The PDK used here is ASAP7 with modified .lib files: the timing, capacitance and power values were changed, while the .lef, .gds and wire RC files are unchanged. All results below are for the modified .lib, and differ from what the original PDK gives.

**src/rtl/sleep_ctrl_unit.sv**
```systemverilog
// sleep_ctrl_unit
// Core sleep controller. It takes a sleep request from the core over APB and
// waits until the core has been idle for IDLE_CYCLES consecutive cycles. It
// then gates the core clock off. The clock comes back one cycle after an
// enabled wake source (irq_i or event_i) is seen high. It also counts the
// cycles spent asleep.
//
// Ports:
//   HCLK, HRESETn        clock, asynchronous active-low reset
//   PADDR/PWDATA/PWRITE  APB request (PSEL/PENABLE qualify it)
//   PRDATA               APB read data, valid in the access cycle, else 0
//   PREADY, PSLVERR      tied to 1 / 0 (zero wait states, never errors)
//   irq_i, event_i       wake sources from the interrupt / event service units
//   core_busy_i          core still has outstanding transactions
//   core_clk_en_o        core clock-gate enable (low only while asleep)
//   sleep_o              high only while asleep
//
// Register map (word index PADDR[3:2], upper address bits must be zero):
//   0 CTRL       W  bit0=1 requests sleep; reads 0
//   1 STATUS     R  [1:0] FSM state, [2] wake_cond
//   2 WAKE_MASK  RW [0] wake on irq, [1] wake on event
//   3 SLEEP_CNT  R  cycles asleep; any write clears it
module sleep_ctrl_unit #(
  parameter int APB_ADDR_WIDTH = 12,
  parameter int IDLE_CYCLES    = 2,
  parameter int CNT_WIDTH      = 32
) (
  input  logic                      HCLK,
  input  logic                      HRESETn,
  input  logic [APB_ADDR_WIDTH-1:0] PADDR,
  input  logic [31:0]               PWDATA,
  input  logic                      PWRITE,
  input  logic                      PSEL,
  input  logic                      PENABLE,
  output logic [31:0]               PRDATA,
  output logic                      PREADY,
  output logic                      PSLVERR,
  input  logic                      irq_i,
  input  logic                      event_i,
  input  logic                      core_busy_i,
  output logic                      core_clk_en_o,
  output logic                      sleep_o
);

  typedef enum logic [1:0] {
    ST_RUN       = 2'd0,
    ST_WAIT_IDLE = 2'd1,
    ST_SLEEP     = 2'd2,
    ST_WAKE      = 2'd3
  } state_t;

  localparam int IDLE_W = $clog2(IDLE_CYCLES + 1);
  localparam logic [IDLE_W:0] IDLE_TARGET = (IDLE_W + 1)'(IDLE_CYCLES);

  state_t                state;
  logic [IDLE_W-1:0]     idle_cnt;
  logic [IDLE_W:0]       idle_cnt_inc;
  logic [1:0]            wake_mask;
  logic [CNT_WIDTH-1:0]  sleep_cnt;

  logic       apb_wr;
  logic       apb_rd;
  logic       addr_hit;
  logic [1:0] reg_idx;
  logic       wake_cond;
  logic       sleep_req;
  logic       idle_done;
  logic       unused_bits;

  assign PREADY  = 1'b1;
  assign PSLVERR = 1'b0;

  assign apb_wr   = PSEL & PENABLE & PWRITE;
  assign apb_rd   = PSEL & PENABLE & ~PWRITE;
  // Only the first four words of the slave are mapped; everything else aliases to nothing.
  assign addr_hit = (PADDR[APB_ADDR_WIDTH-1:4] == '0);
  assign reg_idx  = PADDR[3:2];

  assign wake_cond = (wake_mask[0] & irq_i) | (wake_mask[1] & event_i);
  assign sleep_req = apb_wr & addr_hit & (reg_idx == 2'd0) & PWDATA[0];

  // The idle count includes the current cycle, so the FSM leaves WAIT_IDLE on
  // the cycle that completes IDLE_CYCLES consecutive non-busy cycles.
  assign idle_cnt_inc = {1'b0, idle_cnt} + (IDLE_W + 1)'(1);
  assign idle_done    = ~core_busy_i & (idle_cnt_inc >= IDLE_TARGET);

  assign unused_bits = ^{PADDR[1:0], PWDATA[31:2]};

  // Sleep FSM. The outputs are registered alongside the state so the clock
  // enable drops in the first SLEEP cycle and rises one cycle after wake_cond.
  always_ff @(posedge HCLK or negedge HRESETn) begin
    if (!HRESETn) begin
      state         <= ST_RUN;
      idle_cnt      <= '0;
      core_clk_en_o <= 1'b1;
      sleep_o       <= 1'b0;
    end else begin
      idle_cnt <= '0;
      case (state)
        ST_RUN: begin
          // A request that arrives while a wake source is already pending is dropped.
          if (sleep_req && !wake_cond) begin
            state <= ST_WAIT_IDLE;
          end
        end
        ST_WAIT_IDLE: begin
          if (wake_cond) begin
            state <= ST_RUN;
          end else if (idle_done) begin
            state         <= ST_SLEEP;
            core_clk_en_o <= 1'b0;
            sleep_o       <= 1'b1;
          end else begin
            idle_cnt <= core_busy_i ? '0 : idle_cnt_inc[IDLE_W-1:0];
          end
        end
        ST_SLEEP: begin
          if (wake_cond) begin
            state         <= ST_WAKE;
            core_clk_en_o <= 1'b1;
            sleep_o       <= 1'b0;
          end
        end
        ST_WAKE: begin
          state <= ST_RUN;
        end
        default: begin
          state <= ST_RUN;
        end
      endcase
    end
  end

  // Software-visible registers. A SLEEP_CNT write beats a same-cycle increment.
  // Clearing WAKE_MASK while asleep leaves the core asleep until reset.
  always_ff @(posedge HCLK or negedge HRESETn) begin
    if (!HRESETn) begin
      wake_mask <= 2'b11;
      sleep_cnt <= '0;
    end else begin
      if (apb_wr && addr_hit && (reg_idx == 2'd2)) begin
        wake_mask <= PWDATA[1:0];
      end
      if (apb_wr && addr_hit && (reg_idx == 2'd3)) begin
        sleep_cnt <= '0;
      end else if ((state == ST_SLEEP) && (sleep_cnt != '1)) begin
        sleep_cnt <= sleep_cnt + CNT_WIDTH'(1);
      end
    end
  end

  // Read mux. Data is returned combinationally in the access cycle only.
  always_comb begin
    PRDATA = '0;
    if (apb_rd && addr_hit) begin
      case (reg_idx)
        2'd1:    PRDATA = {29'd0, wake_cond, state};
        2'd2:    PRDATA = {30'd0, wake_mask};
        2'd3:    PRDATA[CNT_WIDTH-1:0] = sleep_cnt;
        default: PRDATA = '0;
      endcase
    end
  end

endmodule

```
**config.mk**
```make
export PLATFORM = asap7
export DESIGN_NAME = sleep_ctrl_unit
export DESIGN_NICKNAME = d
export VERILOG_FILES = /design/src/rtl/sleep_ctrl_unit.sv
export SDC_FILE = /design/constraint.sdc
export NUM_CORES = 1
export LEC_CHECK = 0
export ABC_CLOCK_PERIOD_IN_PS = 1075
export BUFFER_PORTS_ARGS = -buffer_cell BUFx2_ASAP7_75t_R
export CAP_MARGIN = 20
export CORE_MARGIN = 1
export CORE_UTILIZATION = 30
export CORNER = WC
export CTS_CLUSTER_SIZE = 10
export DETAILED_ROUTE_END_ITERATION = 10
export PLACE_DENSITY_LB_ADDON = 0.08
export SLEW_MARGIN = 40
export SYNTH_ARGS = -nofsm -noshare
export SYNTH_HDL_FRONTEND = slang
export SYNTH_SLANG_ARGS = --single-unit
export WC_NLDM_LIB_FILES = /design/modified/asap7sc7p5t_AO_RVT_SS_nldm_211120.lib /design/modified/asap7sc7p5t_INVBUF_RVT_SS_nldm_220122.lib /design/modified/asap7sc7p5t_OA_RVT_SS_nldm_211120.lib /design/modified/asap7sc7p5t_SIMPLE_RVT_SS_nldm_211120.lib /design/modified/asap7sc7p5t_SEQ_RVT_SS_nldm_220123.lib
```
**constraint.sdc**
```tcl
# times in ps, capacitances in fF
create_clock -name HCLK -period 1075 [get_ports HCLK]
set_input_delay 0 -clock HCLK [delete_from_list [all_inputs] [get_ports HCLK]]
set_output_delay 0 -clock HCLK [all_outputs]
set_load 1 [all_outputs]
```
**asap7_excerpts/config.mk**
```make
# From asap7/config.mk (excerpt)
# A value set with ?= is a default, which the design's own settings replace.
export DONT_USE_CELLS          = *x1p*_ASAP7* *xp*_ASAP7*
export DONT_USE_CELLS          += SDF* ICG*
export IO_PLACER_H             ?= M4
export IO_PLACER_V             ?= M5
export PLACE_DENSITY ?= 0.60
export MIN_ROUTING_LAYER       ?= M2
export MIN_CLK_ROUTING_LAYER   ?= M4
export MAX_ROUTING_LAYER       ?= M7
```
**asap7_excerpts/tech.lef**
```lef
# From asap7/lef/asap7_tech_1x_201209.lef (excerpt)
LAYER M1
  TYPE ROUTING ;
  DIRECTION VERTICAL ;
  PITCH 0.036 ;
  WIDTH 0.018 ;
END M1
LAYER M2
  TYPE ROUTING ;
  DIRECTION HORIZONTAL ;
  WIDTH 0.018 ;
  PITCH 0.045 0.036 ;
END M2
LAYER M3
  TYPE ROUTING ;
  DIRECTION VERTICAL ;
  PITCH 0.036 ;
  WIDTH 0.018 ;
END M3
LAYER M4
  TYPE ROUTING ;
  DIRECTION HORIZONTAL ;
  PITCH 0.048 ;
  WIDTH 0.024 ;
END M4
LAYER M5
  TYPE ROUTING ;
  DIRECTION VERTICAL ;
  PITCH 0.048 ;
  WIDTH 0.024 ;
END M5
LAYER M6
  TYPE ROUTING ;
  DIRECTION HORIZONTAL ;
  PITCH 0.064 ;
  WIDTH 0.032 ;
END M6
LAYER M7
  TYPE ROUTING ;
  DIRECTION VERTICAL ;
  PITCH 0.064 ;
  WIDTH 0.032 ;
  TYPE ROUTING ;
  DIRECTION VERTICAL ;
END M7
# From asap7/lef/asap7sc7p5t_28_R_1x_220121a.lef (excerpt)
SITE asap7sc7p5t
  CLASS CORE ;
  SIZE 0.054 BY 0.270 ;
END asap7sc7p5t
```
**asap7_excerpts/setRC.tcl**
```tcl
# From asap7/setRC.tcl (excerpt)
# kohm/um and fF/um, for estimates until the routed wires are extracted.
set_layer_rc -layer M2 -resistance 4.62311E-02 -capacitance 1.84542E-01
set_layer_rc -layer M3 -resistance 3.63251E-02 -capacitance 1.53955E-01
set_layer_rc -layer M4 -resistance 2.03083E-02 -capacitance 1.89434E-01
set_layer_rc -layer M5 -resistance 1.93005E-02 -capacitance 1.71593E-01
set_layer_rc -layer M6 -resistance 1.18619E-02 -capacitance 1.76146E-01
set_layer_rc -layer M7 -resistance 1.25311E-02 -capacitance 1.47030E-01
set_wire_rc -signal -resistance 3.23151E-02 -capacitance 1.73323E-01
set_wire_rc -clock -resistance 5.13971E-02 -capacitance 1.44549E-01
```
**asap7_excerpts/modified/cells.lib**
```liberty
/* Modified .lib (not the original ASAP7 values) */
/* Excerpt of the modified library that the flow read. It holds, for a selection of cell families,
   the type with the most instances after synthesis of the first run. It also covers part of the
   worst setup path after layout of the first run. Delay tables are given for some arcs of that
   path, cut to the rows and columns near its slews and loads. Further tables are examples, with
   their first few index points only. All files have the units and conditions of the first. Other
   cells, attributes and tables are omitted. */
/* /design/modified/asap7sc7p5t_AO_RVT_SS_nldm_211120.lib (modified) */
library (asap7sc7p5t_AO_RVT_SS_nldm_211120) {
  delay_model : table_lookup;
  capacitive_load_unit (1,ff);
  leakage_power_unit : "1pW";
  time_unit : "1ps";
  voltage_unit : "1V";
  nom_voltage : 0.63;
  lu_table_template (delay_template_7x7_x1) {
    variable_1 : input_net_transition;
    variable_2 : total_output_net_capacitance;
  }
  cell (AO21x1_ASAP7_75t_R) {
    area : 0.08748;
    leakage_power () {
      value : 1467.92;
    }
    pin (Y) {
      direction : output;
      function : "(A1 * A2) + (B)";
      max_capacitance : 46.08;
      timing () {
        related_pin : "A1";
        timing_sense : positive_unate;
        timing_type : combinational;
        cell_rise (delay_template_7x7_x1) {
          index_1 ("5, 10");
          index_2 ("0.72, 1.44");
          values ( \
            "15.4542, 18.7427", \
            "16.245, 19.5355" \
          );
        }
      }
    }
    pin (A1) {
      direction : input;
      capacitance : 0.571102;
      rise_capacitance : 0.571102;
      fall_capacitance : 0.562837;
    }
    pin (A2) {
      direction : input;
      capacitance : 0.58636;
      rise_capacitance : 0.586096;
      fall_capacitance : 0.58636;
    }
    pin (B) {
      direction : input;
      capacitance : 0.587347;
      rise_capacitance : 0.583129;
      fall_capacitance : 0.587347;
    }
  }
}
/* /design/modified/asap7sc7p5t_INVBUF_RVT_SS_nldm_220122.lib (modified) */
library (asap7sc7p5t_INVBUF_RVT_SS_nldm_211120) {
  lu_table_template (delay_template_7x7_x1) {
    variable_1 : input_net_transition;
    variable_2 : total_output_net_capacitance;
  }
  power_lut_template (power_template_7x7_x1) {
    variable_1 : input_transition_time;
    variable_2 : total_output_net_capacitance;
  }
  cell (BUFx2_ASAP7_75t_R) {
    area : 0.0729;
    leakage_power () {
      value : 1904.76;
    }
    pin (Y) {
      direction : output;
      function : "A";
      max_capacitance : 92.16;
      timing () {
        related_pin : "A";
        timing_sense : positive_unate;
        timing_type : combinational;
        cell_fall (delay_template_7x7_x1) {
          index_1 ("40, 80");
          index_2 ("11.52, 23.04, 46.08");
          values ( \
            "46.1375, 65.4984, 104.044", \
            "54.3743, 73.7106, 111.879" \
          );
        }
      }
    }
    pin (A) {
      direction : input;
      capacitance : 0.62806;
      rise_capacitance : 0.62806;
      fall_capacitance : 0.627905;
    }
  }
  cell (INVx1_ASAP7_75t_R) {
    area : 0.04374;
    leakage_power () {
      value : 933.449;
    }
    pin (Y) {
      direction : output;
      function : "!A";
      max_capacitance : 46.08;
      timing () {
        related_pin : "A";
        timing_sense : negative_unate;
        timing_type : combinational;
        cell_rise (delay_template_7x7_x1) {
          index_1 ("5, 10");
          index_2 ("0.72, 1.44, 2.88");
          values ( \
            "6.55778, 9.65138, 15.7599", \
            "7.72563, 10.8406, 16.9561" \
          );
        }
      }
      internal_power () {
        related_pin : "A";
        rise_power (power_template_7x7_x1) {
          index_1 ("5, 10");
          index_2 ("0.72, 1.44");
          values ( \
            "0.0584858, 0.0593887", \
            "0.0568139, 0.0581009" \
          );
        }
      }
    }
    pin (A) {
      direction : input;
      capacitance : 0.613492;
      rise_capacitance : 0.613492;
      fall_capacitance : 0.612799;
    }
  }
}
/* /design/modified/asap7sc7p5t_OA_RVT_SS_nldm_211120.lib (modified) */
library (asap7sc7p5t_OA_RVT_SS_nldm_211120) {
  lu_table_template (delay_template_7x7_x1) {
    variable_1 : input_net_transition;
    variable_2 : total_output_net_capacitance;
  }
  cell (OA211x2_ASAP7_75t_R) {
    area : 0.11664;
    pin (Y) {
      direction : output;
      function : "(A1 * B * C) + (A2 * B * C)";
      max_capacitance : 92.16;
      timing () {
        related_pin : "A2";
        timing_sense : positive_unate;
        timing_type : combinational;
        cell_rise (delay_template_7x7_x1) {
          index_1 ("20, 40");
          index_2 ("1.44, 2.88");
          values ( \
            "36.1407, 41.7737", \
            "41.6061, 47.224" \
          );
        }
      }
    }
    pin (A1) {
      direction : input;
      capacitance : 0.389165;
      rise_capacitance : 0.387046;
      fall_capacitance : 0.389165;
    }
    pin (A2) {
      direction : input;
      capacitance : 0.414007;
      rise_capacitance : 0.414007;
      fall_capacitance : 0.41362;
    }
    pin (B) {
      direction : input;
      capacitance : 0.31385;
      rise_capacitance : 0.31385;
      fall_capacitance : 0.309544;
    }
    pin (C) {
      direction : input;
      capacitance : 0.322634;
      rise_capacitance : 0.322634;
      fall_capacitance : 0.316711;
    }
  }
  cell (OA21x2_ASAP7_75t_R) {
    area : 0.10206;
    leakage_power () {
      value : 2919.95;
    }
    pin (Y) {
      direction : output;
      function : "(A1 * B) + (A2 * B)";
      max_capacitance : 92.16;
    }
    pin (A1) {
      direction : input;
      capacitance : 0.441184;
      rise_capacitance : 0.437165;
      fall_capacitance : 0.441184;
    }
    pin (A2) {
      direction : input;
      capacitance : 0.466915;
      rise_capacitance : 0.466915;
      fall_capacitance : 0.466245;
    }
    pin (B) {
      direction : input;
      capacitance : 0.457183;
      rise_capacitance : 0.457183;
      fall_capacitance : 0.45197;
    }
  }
}
/* /design/modified/asap7sc7p5t_SIMPLE_RVT_SS_nldm_211120.lib (modified) */
library (asap7sc7p5t_SIMPLE_RVT_SS_nldm_211120) {
  lu_table_template (delay_template_7x7_x1) {
    variable_1 : input_net_transition;
    variable_2 : total_output_net_capacitance;
  }
  power_lut_template (power_template_7x7_x1) {
    variable_1 : input_transition_time;
    variable_2 : total_output_net_capacitance;
  }
  cell (AND3x1_ASAP7_75t_R) {
    area : 0.08748;
    leakage_power () {
      value : 3030.68;
    }
    pin (Y) {
      direction : output;
      function : "(A * B * C)";
      max_capacitance : 46.08;
      timing () {
        related_pin : "A";
        timing_sense : positive_unate;
        timing_type : combinational;
        cell_rise (delay_template_7x7_x1) {
          index_1 ("5, 10, 20");
          index_2 ("0.72, 1.44");
          values ( \
            "22.6541, 26.7752", \
            "23.5092, 27.606", \
            "25.4694, 29.5782" \
          );
        }
      }
      internal_power () {
        related_pin : "C";
        rise_power (power_template_7x7_x1) {
          index_1 ("5, 10, 20");
          index_2 ("0.72, 1.44, 2.88");
          values ( \
            "0.0621937, 0.0645048, 0.0668812", \
            "0.0607094, 0.0629692, 0.0653432", \
            "0.0586419, 0.0607586, 0.0630816" \
          );
        }
      }
    }
    pin (A) {
      direction : input;
      capacitance : 0.658402;
      rise_capacitance : 0.656455;
      fall_capacitance : 0.658402;
    }
    pin (B) {
      direction : input;
      capacitance : 0.61336;
      rise_capacitance : 0.61336;
      fall_capacitance : 0.602381;
    }
    pin (C) {
      direction : input;
      capacitance : 0.612412;
      rise_capacitance : 0.612412;
      fall_capacitance : 0.599311;
    }
  }
  cell (NAND2x1_ASAP7_75t_R) {
    area : 0.08748;
    leakage_power () {
      value : 1580.85;
    }
    pin (Y) {
      direction : output;
      function : "(!A) + (!B)";
      max_capacitance : 46.08;
      timing () {
        related_pin : "A";
        timing_sense : negative_unate;
        timing_type : combinational;
        cell_rise (delay_template_7x7_x1) {
          index_1 ("40, 80, 160");
          index_2 ("0.72, 1.44, 2.88");
          values ( \
            "15.1465, 18.224, 23.5857", \
            "20.4508, 24.6511, 31.541", \
            "27.7819, 33.5448, 42.9135" \
          );
        }
      }
    }
    pin (A) {
      direction : input;
      capacitance : 0.786164;
      rise_capacitance : 0.786164;
      fall_capacitance : 0.758557;
    }
    pin (B) {
      direction : input;
      capacitance : 0.785777;
      rise_capacitance : 0.785699;
      fall_capacitance : 0.785777;
    }
  }
  cell (NOR2x1_ASAP7_75t_R) {
    area : 0.08748;
    leakage_power () {
      value : 1717.71;
    }
    pin (Y) {
      direction : output;
      function : "(!A * !B)";
      max_capacitance : 46.08;
      timing () {
        related_pin : "A";
        timing_sense : negative_unate;
        timing_type : combinational;
        cell_rise (delay_template_7x7_x1) {
          index_1 ("5, 10");
          index_2 ("0.72, 1.44");
          values ( \
            "11.5741, 15.4337", \
            "12.9287, 16.817" \
          );
        }
      }
    }
    pin (A) {
      direction : input;
      capacitance : 0.902597;
      rise_capacitance : 0.876568;
      fall_capacitance : 0.902597;
    }
    pin (B) {
      direction : input;
      capacitance : 0.917428;
      rise_capacitance : 0.917428;
      fall_capacitance : 0.915774;
    }
  }
  cell (OR4x1_ASAP7_75t_R) {
    area : 0.10206;
    leakage_power () {
      value : 1652.72;
    }
    pin (Y) {
      direction : output;
      function : "(A) + (B) + (C) + (D)";
      max_capacitance : 46.08;
      timing () {
        related_pin : "A";
        timing_sense : positive_unate;
        timing_type : combinational;
        cell_fall (delay_template_7x7_x1) {
          index_1 ("20, 40, 80");
          index_2 ("1.44, 2.88, 5.76, 11.52");
          values ( \
            "55.74, 65.341, 81.252, 109.317", \
            "60.3563, 69.9383, 85.8249, 113.923", \
            "70.0256, 79.7608, 95.6878, 123.842" \
          );
        }
      }
    }
    pin (A) {
      direction : input;
      capacitance : 0.603847;
      rise_capacitance : 0.603847;
      fall_capacitance : 0.600775;
    }
    pin (B) {
      direction : input;
      capacitance : 0.555769;
      rise_capacitance : 0.548794;
      fall_capacitance : 0.555769;
    }
    pin (C) {
      direction : input;
      capacitance : 0.55138;
      rise_capacitance : 0.542762;
      fall_capacitance : 0.55138;
    }
    pin (D) {
      direction : input;
      capacitance : 0.572191;
      rise_capacitance : 0.561667;
      fall_capacitance : 0.572191;
    }
  }
  cell (TIEHIx1_ASAP7_75t_R) {
    area : 0.04374;
    leakage_power () {
      value : 1.15109;
    }
    pin (H) {
      direction : output;
      function : "1";
    }
  }
  cell (XNOR2x2_ASAP7_75t_R) {
    area : 0.16038;
    leakage_power () {
      value : 4952.74;
    }
    pin (Y) {
      direction : output;
      function : "(A * B) + (!A * !B)";
      max_capacitance : 92.16;
      timing () {
        related_pin : "A";
        timing_sense : positive_unate;
        timing_type : combinational;
        when : "B";
        cell_rise (delay_template_7x7_x1) {
          index_1 ("5, 10");
          index_2 ("1.44, 2.88");
          values ( \
            "29.9701, 35.5011", \
            "31.2139, 36.7468" \
          );
        }
      }
    }
    pin (A) {
      direction : input;
      capacitance : 0.775884;
      rise_capacitance : 0.775184;
      fall_capacitance : 0.775884;
    }
    pin (B) {
      direction : input;
      capacitance : 0.73856;
      rise_capacitance : 0.73856;
      fall_capacitance : 0.665337;
    }
  }
}
/* /design/modified/asap7sc7p5t_SEQ_RVT_SS_nldm_220123.lib (modified) */
library (asap7sc7p5t_SEQ_RVT_SS_nldm_220123) {
  lu_table_template (delay_template_7x7) {
    variable_1 : input_net_transition;
    variable_2 : total_output_net_capacitance;
  }
  power_lut_template (passive_power_template_7x1) {
    variable_1 : input_transition_time;
  }
  cell (DFFASRHQNx1_ASAP7_75t_R) {
    area : 0.37908;
    leakage_power () {
      value : 8048.82;
    }
    pin (QN) {
      direction : output;
      function : "IQN";
      max_capacitance : 46.08;
      timing () {
        related_pin : "CLK";
        timing_sense : non_unate;
        timing_type : rising_edge;
        cell_fall (delay_template_7x7) {
          index_1 ("20, 40");
          index_2 ("1.44, 2.88, 5.76, 11.52");
          values ( \
            "69.5177, 79.8861, 94.8839, 118.742", \
            "74.5578, 84.9333, 99.9209, 123.804" \
          );
        }
      }
    }
    pin (CLK) {
      direction : input;
      capacitance : 0.403603;
      rise_capacitance : 0.403603;
      fall_capacitance : 0.403058;
      internal_power () {
        when : "(!D * !RESETN * !SETN * !QN)";
        rise_power (passive_power_template_7x1) {
          index_1 ("5, 10");
          values ( \
            "0.188919, 0.187519" \
          );
        }
      }
    }
    pin (D) {
      direction : input;
      capacitance : 0.490864;
      rise_capacitance : 0.490864;
      fall_capacitance : 0.485174;
    }
    pin (RESETN) {
      direction : input;
      capacitance : 0.654743;
      rise_capacitance : 0.654743;
      fall_capacitance : 0.651991;
    }
    pin (SETN) {
      direction : input;
      capacitance : 0.954561;
      rise_capacitance : 0.954561;
      fall_capacitance : 0.954087;
    }
    ff (IQN,IQNN) {
      clear : "!SETN";
      clocked_on : "CLK";
      next_state : "!D";
      preset : "!RESETN";
    }
  }
}
```
Results with the modified .lib:
* Cells and area after synthesis of the first run, for the excerpt's cell types
** Cells by type
- AND3x1 :: number 46, area 4.024 µm²
- INVx1 :: number 45, area 1.968 µm²
- DFFASRHQNx1 :: number 39, area 14.784 µm²
- NAND2x1 :: number 20, area 1.750 µm²
- NOR2x1 :: number 18, area 1.575 µm²
- BUFx2 :: number 17, area 1.239 µm²
- OR4x1 :: number 14, area 1.429 µm²
- AO21x1 :: number 13, area 1.137 µm²
- OA21x2 :: number 11, area 1.123 µm²
- OA211x2 :: number 8, area 0.933 µm²
- XNOR2x2 :: number 1, area 0.160 µm²
- TIEHIx1 :: number 1, area 0.044 µm²
- types not in the excerpt (26) :: number 71, area 9.521 µm²
- total :: number 304, area 39.687 µm²

* Worst setup path after layout of the first run, arc by arc
With extracted wires. A load is pins plus wire; the timer also models wire resistance, so a delay can differ from the table's value at that load.
** Launch
- Path kind :: register to register
- Launch clock arrival :: 55.4 ps
** Arc by arc
- DFFASRHQNx1 :: pins CLK->QN, transitions rise->fall, input wire delay 0.0 ps, input slew 24.1 ps, fanout 5, load 4.21 fF, arc delay 87.6 ps
- OR4x1 :: pins A->Y, transitions fall->fall, input wire delay 0.5 ps, input slew 55.2 ps, fanout 4, load 3.13 fF, arc delay 74.9 ps
- OR5x1 :: pins E->Y, transitions fall->fall, input wire delay 0.4 ps, input slew 45.7 ps, fanout 3, load 3.49 fF, arc delay 94.5 ps
- OA31x2 :: pins A3->Y, transitions fall->fall, input wire delay 0.4 ps, input slew 53.7 ps, fanout 17, load 14.78 fF, arc delay 72.8 ps
- BUFx2 :: pins A->Y, transitions fall->fall, input wire delay 1.9 ps, input slew 79.5 ps, fanout 32, load 30.94 fF, arc delay 81.3 ps
- NAND2x1 :: pins A->Y, transitions fall->rise, input wire delay 7.7 ps, input slew 125.1 ps, fanout 2, load 1.40 fF, arc delay 29.3 ps
- OA211x2 :: pins A2->Y, transitions rise->rise, input wire delay 0.1 ps, input slew 31.8 ps, fanout 1, load 0.56 fF, arc delay 35.9 ps
** End of the path
- Data arrival time :: 542.9 ps
- Data required time :: 1109.1 ps
- Slack :: 566.2 ps

Results with the modified .lib:
==> impl_metrics.json, run 1 <==
{
  "postRouteAntennaNets": 0,
  "dp_hpwl_um": 688,
  "cp_max_fo": 32,
  "drv_slew": 0,
  "synth_area_leader_cell": "DFFASRHQNx1",
  "post-route-min-period_ps": 509,
  "yosysWarnings": 1,
  "cap_violations": 0,
  "clk_pin_slew_worst_paths_ps": 24,
  "setup_viol": 0,
  "vias_per_cell": 6.53,
  "grt_util_all_layers_pct": 6.44,
  "power.density_nw_per_um2": 807,
  "ff2ff_path_depth": 6,
  "hold_path_class": "in2reg",
  "via_count": 3159,
  "cts_buffers": 5,
  "reg2reg_to": "sleep_cnt[24]",
  "skew_ps": 3.44,
  "min_delay_path_depth": 5,
  "synth-seq-area-share_pct": 37.3,
  "fin_ws_ps": 566,
  "wl_per_cell_um": 1.95,
  "crit_arrival_ps": 543,
  "gp_congestion": 0.522,
  "yosysTopAreaCellShare_pct": 37.3,
  "avgSynthCellArea_sq_um": 0.131,
  "htreeDepth": 2,
  "post_cts_resized": 0,
  "pre_cts_slack_ps": 570,
  "p_leak_nw": 726,
  "hp-start": "event_i",
  "clock.fmax_mhz": 1970,
  "drt_iter0_markers": 39,
  "final_common_cell": "BUFx2",
  "outcome": "finished clean",
  "cts_buffer_depth": 2,
  "start_util_pct": 30.6,
  "cts_tree": "built",
  "r2r-start": "sleep_cnt[16]",
  "die_area_sq_um": 182,
  "crit_start": "sleep_cnt[16]",
  "layout.nets": 452,
  "worst_pin_slew_ps": 173,
  "layout-drive-gt1-share_pct": 31.3,
  "max-vdd-ir-drop_uv": 384,
  "path_cells": "OR4x1, OR5x1, OA31x2, BUFx2, NAND2x1, OA211x2",
  "tns_ps": 0,
  "cts_sinks": 39,
  "hold_ws_ps": 4.04,
  "cp-end-kind": "flop",
  "grt_overflow_total": 0,
  "grt_max_degree": 33,
  "drc": 0,
  "pin_count": 88,
  "drt-total-wl_um": 945,
  "dp.cells": 463,
  "hold_viol_final": 0,
  "grt_pass1_wl_um": 1480,
  "startpoint_type": "flop",
  "ys_ff_latch": 39,
  "rsz0062_at_grt": "no",
  "critical-path-slowest-cell": "OR5x1",
  "regToRegSetupSlack_ps": 566,
  "first_global_vias": 2936,
  "rows": 42,
  "most-common-layout-cells": "BUFx2, AND3x1, INVx1, TIEHIx1, DFFASRHQNx1",
  "period_share_pct": 47.3,
  "root_buffer": "BUFx4",
  "die_h_um": 13.5,
  "yosys-top-cells-area": "DFFASRHQNx1, AND3x1, INVx1, NAND2x1, AO31x2",
  "synthesis.area_sq_um": 39.7,
  "synth_cells": 304,
  "core_area_sq_um": 130,
  "io_buffers": 53,
  "critical_path_class": "reg2reg",
  "syn_to_final_growth_pct": 21.4,
  "diodes": 0,
  "critPathRequiredTime_ps": 1109,
  "die_w_um": 13.5,
  "fillers": 703,
  "clock_latency_ps": 56,
  "post_layout_nonfiller_instances": 484,
  "drtPass1Iterations": 2,
  "crit_path_max_incr_delay_ps": 95,
  "whs_endpoint": "state[1]",
  "synth.distinct_cells": 38,
  "max_slew_margin_pct": 46.1
}
## stage by stage
stage               utilization (%)  total power [mW]  instance area [sq um]
global placement               35.5            0.0230                   46.1
floorplan                         -            0.0215                   41.4
detailed placement             35.8            0.0232                   46.4
global route                   37.1            0.0408                   48.2
CTS                            37.1            0.0395                   48.2
finish                         37.1            0.0389                   48.2
## cells in the mapped netlist, drive strengths merged
master	n
AND2	7
AND3	47
AND4	5
AND5	1
AO21	13
AO22	1
AO31	7
AOI21	7
AOI211	1
AOI22	1
AOI221	3
BUF	21
DFFASRHQN	39
INV	45
NAND2	20
NAND3	4
NOR2	18
NOR3	4
OA21	11
OA211	8
OA22	1
OA221	1
OA31	1
OAI22	1
OR2	3
OR3	7
OR4	18
OR5	6
TIEHI	1
TIELO	1
XNOR2	1
## worst max-delay path by stage
stage / end / cells past startpoint
3_3_place_gp: sleep_cnt[24] / 6
4_1_cts: sleep_cnt[24] / 6
3_5_place_dp: sleep_cnt[24] / 6
6_report: sleep_cnt[24] / 6
2_1_floorplan: sleep_cnt[30] / 6
5_1_grt: sleep_cnt[24] / 6
## metal layers
layer	track usage, %	wire, um	up-vias
M7	0	0	-
M6	0	0	0
M5	1.52	21	0
M4	2.38	74	29
M3	12.9	456	146
M2	14.6	392	1777
M1	-	-	1207
## power breakdown
| group | internal (mW) | switching (mW) | leakage, nW |
|---|---|---|---|
| combinational | 0.000985 | 0.00298 | 550 |
| clock | 0.00467 | 0.0111 | 11.7 |
| sequential | 0.0184 | 0.0000739 | 164 |
| total | 0.0241 | 0.0141 | 726 |
## final cells by class
| class | count | area [sq um] | area share, % |
|---|---|---|---|
| clock buffers | 7 | 0.714 | 1.48 |
| repair buffers | 71 | 5.32 | 11.0 |
| well taps | 84 | 2.45 | 5.08 |
| flip-flops and latches | 39 | 14.8 | 30.7 |
| multi-input cells | 197 | 21.1 | 43.9 |
| inverters | 45 | 1.97 | 4.09 |
| tie cells | 41 | 1.79 | 3.72 |
## kinds of logic after synthesis
group | count (synthesis) | synth area share [%]
other | 2 | 0.220
xor gates and xnor gates | 1 | 0.404
AOI/OAI and AO/OA | 56 | 18.8
DFF | 39 | 37.3
buffers and inverters | 66 | 9.26
and+or+nand+nor | 140 | 34.1
## critical path, delay by kind of cell (launching register included)
| family | cells | cell delay (ps) |
|---|---|---|
| AOI/OAI and AO/OA | 2 | 109 |
| DFF | 1 | 88 |
| and+or+nand+nor | 3 | 199 |
| buffers and inverters | 1 | 81 |
## state kept, by name, summed over array words and instances, names as in the netlist
signal and count:
state 2, core_clk_en_o 1, sleep_o 1, sleep_cnt 32, idle_cnt 1, wake_mask 2
## what timing repair did
action                    in CTS  in global routing
hold endpoints to repair      29                  0
setup buffers                  0                  0
hold buffers                  14                  0
Power figures use the tool's default switching activity.
==> run 2, diff against run 1 <==
ABC_CLOCK_PERIOD_IN_PS = 480   (was 1075)
clock period = 480 ps   (was 1075 ps; I/O delays follow)
Results with the modified .lib:
==> run 2 against run 1 <==
  * Sequential power increased by 120%
  * Maximum frequency increased by 17%
  * Sequential cell count unchanged
  * Sequential share of layout area decreased by 0.083 points
  * Clock power increased by 120%
  * Non-clock buffer count increased by 1
  * Die area unchanged
  * First-iteration DRC count increased by 59%
  * Design area increased by 0.27%
  * Critical path depth unchanged
  * Critical endpoint is now sleep_cnt[0]
  * Highest routed layer unchanged
==> impl_metrics.json, run 2 (synthesis gave the netlist of run 1 again) <==
{
  "min_delay_path_depth": 5,
  "path_depth": 6,
  "die_area_sq_um": 182,
  "hold_ws_ps": 3.27,
  "pre_cts_slack_ps": 48.3,
  "grt_pass1_wl_um": 1480,
  "final_common_cell": "BUFx2",
  "p_int_mw": 0.0530,
  "startpoint_type": "flop",
  "critPathRequiredTime_ps": 513,
  "core_area_sq_um": 130,
  "crit_arrival_ps": 469,
  "cts_buffer_depth": 2,
  "cp-end-kind": "flop",
  "layout-drive-gt1-share_pct": 31.1,
  "fin_ws_ps": 44.6,
  "die_w_um": 13.5,
  "crit_buf_inv": 1,
  "drt-total-wl_um": 940,
  "critical_path_class": "reg2reg",
  "largest-register": "sleep_cnt",
  "critical-path-slowest-cell": "OR5x1",
  "most-common-layout-cells": "BUFx2, INVx1, AND3x1, TIEHIx1, DFFASRHQNx1",
  "root_buffer": "BUFx4",
  "crit_family": "simple AND/OR/NAND/NOR gates",
  "dr_wl_m4_um": 60,
  "cts_sinks": 39,
  "drt-m2-wl_um": 411,
  "drtPass1Iterations": 2,
  "hold_path_class": "in2reg",
  "cts_buffers": 5,
  "gp_congestion": 0.522,
  "p_sw_share_pct": 37.2,
  "crit_path_max_incr_delay_ps": 95,
  "max-vdd-ir-drop_uv": 607,
  "via_count": 3124,
  "final_area_sq_um": 48.3,
  "drv_slew": 0,
  "rsz0062_at_grt": "no",
  "clk_pin_slew_worst_paths_ps": 24,
  "skew_ps": 3.30,
  "clock_latency_ps": 56,
  "outcome": "finished clean",
  "fillers": 701,
  "grt_overflow_total": 0,
  "dp.cells": 465,
  "io_buffers": 53,
  "cap_violations": 0,
  "combPwrFrac_pct": 11.1,
  "p_clk_share_pct": 40.4,
  "post_cts_resized": 0,
  "dp_hpwl_um": 687,
  "vias_per_cell": 6.43,
  "clock.fmax_mhz": 2300,
  "postRouteAntennaNets": 0,
  "wl_m3_um": 445,
  "die_h_um": 13.5,
  "cp_max_fo": 16,
  "grt_util_all_layers_pct": 6.43,
  "grt_max_degree": 33,
  "rows": 42,
  "tns_ps": 0,
  "hold_viol_final": 0,
  "cts_tree": "built",
  "layout.nets": 453,
  "worst_pin_slew_ps": 150,
  "path_cells": "OR4x1, OR5x1, OA31x2, BUFx2, XNOR2x2, AND2x2",
  "htreeDepth": 2,
  "first_global_vias": 2942,
  "period_share_pct": 90.7,
  "p_leak_nw": 732,
  "reg_top3": "sleep_cnt (32), state (2), wake_mask (2)",
  "largest_reg_flops": 32,
  "post_layout_nonfiller_instances": 486,
  "power.density_nw_per_um2": 1770,
  "wl_per_cell_um": 1.93,
  "regArea_sq_um": 14.8,
  "finish.utilization_pct": 37.2,
  "multi_input_area_sq_um": 21.1,
  "pin_count": 88,
  "totalPowerFinal_mw": 0.0856,
  "diodes": 0,
  "power_switching_mw": 0.0318,
  "syn_to_final_growth_pct": 21.7,
  "place_area_sq_um": 46.6,
  "ff2ff_path_depth": 6,
  "drt_iter0_markers": 62,
  "power_frac_seq_pct": 48.5,
  "drc": 0,
  "post-route-min-period_ps": 435,
  "start_util_pct": 30.6,
  "setup_viol": 0,
  "max_slew_margin_pct": 53.1
}
[run 2: changes by cell type in the layout (fill, tap and decap cells not counted), sizes merged]
cell  previous run  this run
INV             45        47
[run 2: cell type report]
type,instances,share of cell area (%)
tie,41,3.71
multi-input combinational,197,43.8
clock buffer,6,1.30
clock inverter,2,0.181
inverter,45,4.07
tap,84,5.07
sequential,39,30.6
timing repair buffer,72,11.3
[run 2: final timing paths]
check / slack [ps] / start / to
worst max-delay path: 45 / sleep_cnt[16] / sleep_cnt[0]
worst min-delay path: 3 / event_i / idle_cnt[0]
worst max register to register: 45 / sleep_cnt[16] / sleep_cnt[0]
worst min register to register: 64 / sleep_cnt[2] / sleep_cnt[2]
max in group asynchronous: 377 / HRESETn / core_clk_en_o
min in group asynchronous: 10 / HRESETn / sleep_cnt[5]
[run 2: metal layers]
layer  GRT usage, %  share of wire, %  vias up
M3             12.7                47      120
M6                0                 0        0
M4             1.88               6.4       30
M2             15.2                44     1764
M1                -                 -     1210
M7                0                 0        -
M5             1.62               2.3        0
[run 2: what timing repair did]
item,CTS,global route
hold buffers,13,0
setup buffers,0,0
hold endpoints to repair,29,0
[run 2: power groups by stage]
stage               logic, mW  clock network, mW  registers (mW)
floorplan             0.00471                  0          0.0425
global placement      0.00808                  0          0.0425
detailed placement    0.00852                  0          0.0425
CTS                   0.00952             0.0362          0.0415
global route           0.0103             0.0388          0.0415
finish                0.00948             0.0346          0.0415
[run 2: worst reg2reg max path, stage by stage, from the launching register on]
cell	delay, ps
DFFASRHQNx1	87
OR4x1	76
OR5x1	95
OA31x2	42
BUFx2	43
XNOR2x2	49
AND2x2	19
==> run 3, diff against run 2 <==
CELL_PAD_IN_SITES_DETAIL_PLACEMENT = 1   (was default)
CELL_PAD_IN_SITES_GLOBAL_PLACEMENT = 2   (was default)
CTS_BUF_LIST = BUFx16f_ASAP7_75t_R   (was default)
HOLD_SLACK_MARGIN = 15.0   (was default)
Results with the modified .lib:
==> run 3 against run 2 <==
  * Die area did not move
  * Sequential power grew 1%
  * Clock skew shrank 0.27 ps
  * Sequential cell count unchanged
  * Combinational power grew 0.5%
  * Critical path type unchanged
==> impl_metrics.json, run 3 (synthesis gave the netlist of run 1 again) <==
{
  "outcome": "finished clean",
  "cts_buffer_depth": 2,
  "diodes": 0,
  "grt_util_all_layers_pct": 6.74,
  "drt-total-wl_um": 979,
  "core_area_sq_um": 130,
  "power.density_nw_per_um2": 2320,
  "largest_reg_flops": 32,
  "layout-drive-gt1-share_pct": 31.6,
  "htreeDepth": 2,
  "path_cells": "OR4x1, OR5x1, OR3x1, OR4x1, OA211x2",
  "worst_path_most_repeated_cell": "OR4x1",
  "skew_ps": 3.02,
  "setup_viol": 0,
  "fin_ws_ps": 48.4,
  "first_global_vias": 3052,
  "clk_pin_slew_worst_paths_ps": 11,
  "p_clk_share_pct": 55.1,
  "crit_path_max_incr_delay_ps": 91,
  "via_count": 3085,
  "hp-start": "event_i",
  "dp_hpwl_um": 720,
  "max-vdd-ir-drop_uv": 1070,
  "combPwrFrac_pct": 8.3,
  "r2r-start": "sleep_cnt[9]",
  "postCtsSetupRepairBufs": 0,
  "root_buffer": "BUFx16f",
  "clock_latency_ps": 40,
  "power_frac_seq_pct": 36.5,
  "most-common-layout-cells": "BUFx2, AND3x1, INVx1, TIEHIx1, DFFASRHQNx1",
  "multi_input_area_sq_um": 21.1,
  "p_sw_share_pct": 34.9,
  "p_leak_nw": 760,
  "hold_path_class": "in2reg",
  "cts_sinks": 39,
  "io_buffers": 53,
  "gp_congestion": 0.514,
  "cap_violations": 0,
  "worst_pin_slew_ps": 167,
  "grt_max_degree": 34,
  "rows": 42,
  "largest-register": "sleep_cnt",
  "die_w_um": 13.5,
  "reg_top3": "sleep_cnt (32), state (2), wake_mask (2)",
  "min_delay_path_depth": 5,
  "post-route-min-period_ps": 432,
  "final_area_sq_um": 49.4,
  "hold_ws_ps": 20.5,
  "post_cts_resized": 0,
  "fillers": 820,
  "die_h_um": 13.5,
  "p_int_mw": 0.0740,
  "postRouteAntennaNets": 0,
  "ff2ff_path_depth": 5,
  "layout.nets": 453,
  "cp_max_fo": 6,
  "startpoint_type": "flop",
  "critPathRequiredTime_ps": 510,
  "grt_pass1_wl_um": 1540,
  "cts_buffers": 5,
  "hold_viol_final": 0,
  "drc": 0,
  "drt_iter0_markers": 50,
  "start_util_pct": 30.6,
  "die_area_sq_um": 182,
  "period_share_pct": 89.9,
  "pin_count": 88,
  "critical-path-slowest-cell": "DFFASRHQNx1",
  "cts_tree": "built",
  "regArea_sq_um": 14.8,
  "drtPass1Iterations": 2,
  "power_switching_mw": 0.0400,
  "max_slew_margin_pct": 47.9,
  "place_area_sq_um": 46.7,
  "tns_ps": 0,
  "wl_per_cell_um": 2.01,
  "crit_start": "sleep_cnt[9]",
  "drv_slew": 0,
  "clock.fmax_mhz": 2320,
  "vias_per_cell": 6.35,
  "rsz0062_at_grt": "no",
  "crit_arrival_ps": 462,
  "syn_to_final_growth_pct": 24.5,
  "critical_path_class": "reg2reg",
  "pre_cts_slack_ps": 50.3,
  "final_common_cell": "BUFx2",
  "cp-end-kind": "flop",
  "grt_overflow_total": 0
}
==> run 3: cell types whose count changed in the layout (fill, tap and decap cells not counted) <==
cell | before | now
BUFx16f | 0 | 5
BUFx10 | 0 | 1
INVx2 | 0 | 3
BUFx4f | 1 | 0
INVx1 | 47 | 45
BUFx6f | 2 | 1
BUFx4 | 5 | 0
==> run 3: area by class of cell <==
class | count | share of cell area, %
Clock buffer | 5 | 3.24
Multi-Input combinational cell | 197 | 42.8
Timing Repair Buffer | 72 | 11.2
Tap cell | 84 | 4.96
Tie cell | 41 | 3.63
Clock inverter | 3 | 0.354
Inverter | 45 | 3.98
Sequential cell | 39 | 29.9
==> run 3: repair_timing <==
action,CTS,global route
setup endpoints to repair,0,0
endpoints found under the hold margin,45,0
hold buffers,13,0
==> run 3: layer usage <==
layer	GRT usage (%)	vias to the layer above	wire, um
M4	1.90	30	51
M5	1.78	0	25
M7	0	-	0
M2	15.6	1729	432
M1	-	1210	-
M3	13.6	116	470
M6	0	0	0
==> run 3: critical path, delay by kind of cell, from the launching register on <==
family | cells | cell delay (ps)
simple gates | 4 | 285
flops | 1 | 91
compound gates | 1 | 45
==> run 3: final timing paths <==
check                                      to  slack, ps
worst min-delay path              idle_cnt[0]         20
max in group asynchronous        wake_mask[0]        389
min in group asynchronous        sleep_cnt[9]         25
worst min register to register   sleep_cnt[2]         65
worst max-delay path            sleep_cnt[30]         48
worst max register to register  sleep_cnt[30]         48
==> run 3: power groups by stage <==
stage	registers [mW]	logic, mW	clock network, mW
final	0.0419	0.00953	0.0633
after global routing	0.0419	0.0104	0.0674
after CTS	0.0419	0.00959	0.0646
after detailed placement	0.0425	0.00862	0
after global placement	0.0425	0.00816	0
after floorplan	0.0425	0.00471	0
==> run 3: metrics by stage <==
| step | cells | util, % | power, mW |
|---|---|---|---|
| after floorplan | 343 | - | 0.0472 |
| after global placement | 463 | 35.7 | 0.0507 |
| after detailed placement | 465 | 36.0 | 0.0511 |
| after CTS | 486 | 38.1 | 0.116 |
| after global routing | 486 | 38.1 | 0.120 |
| final | 486 | 38.1 | 0.115 |
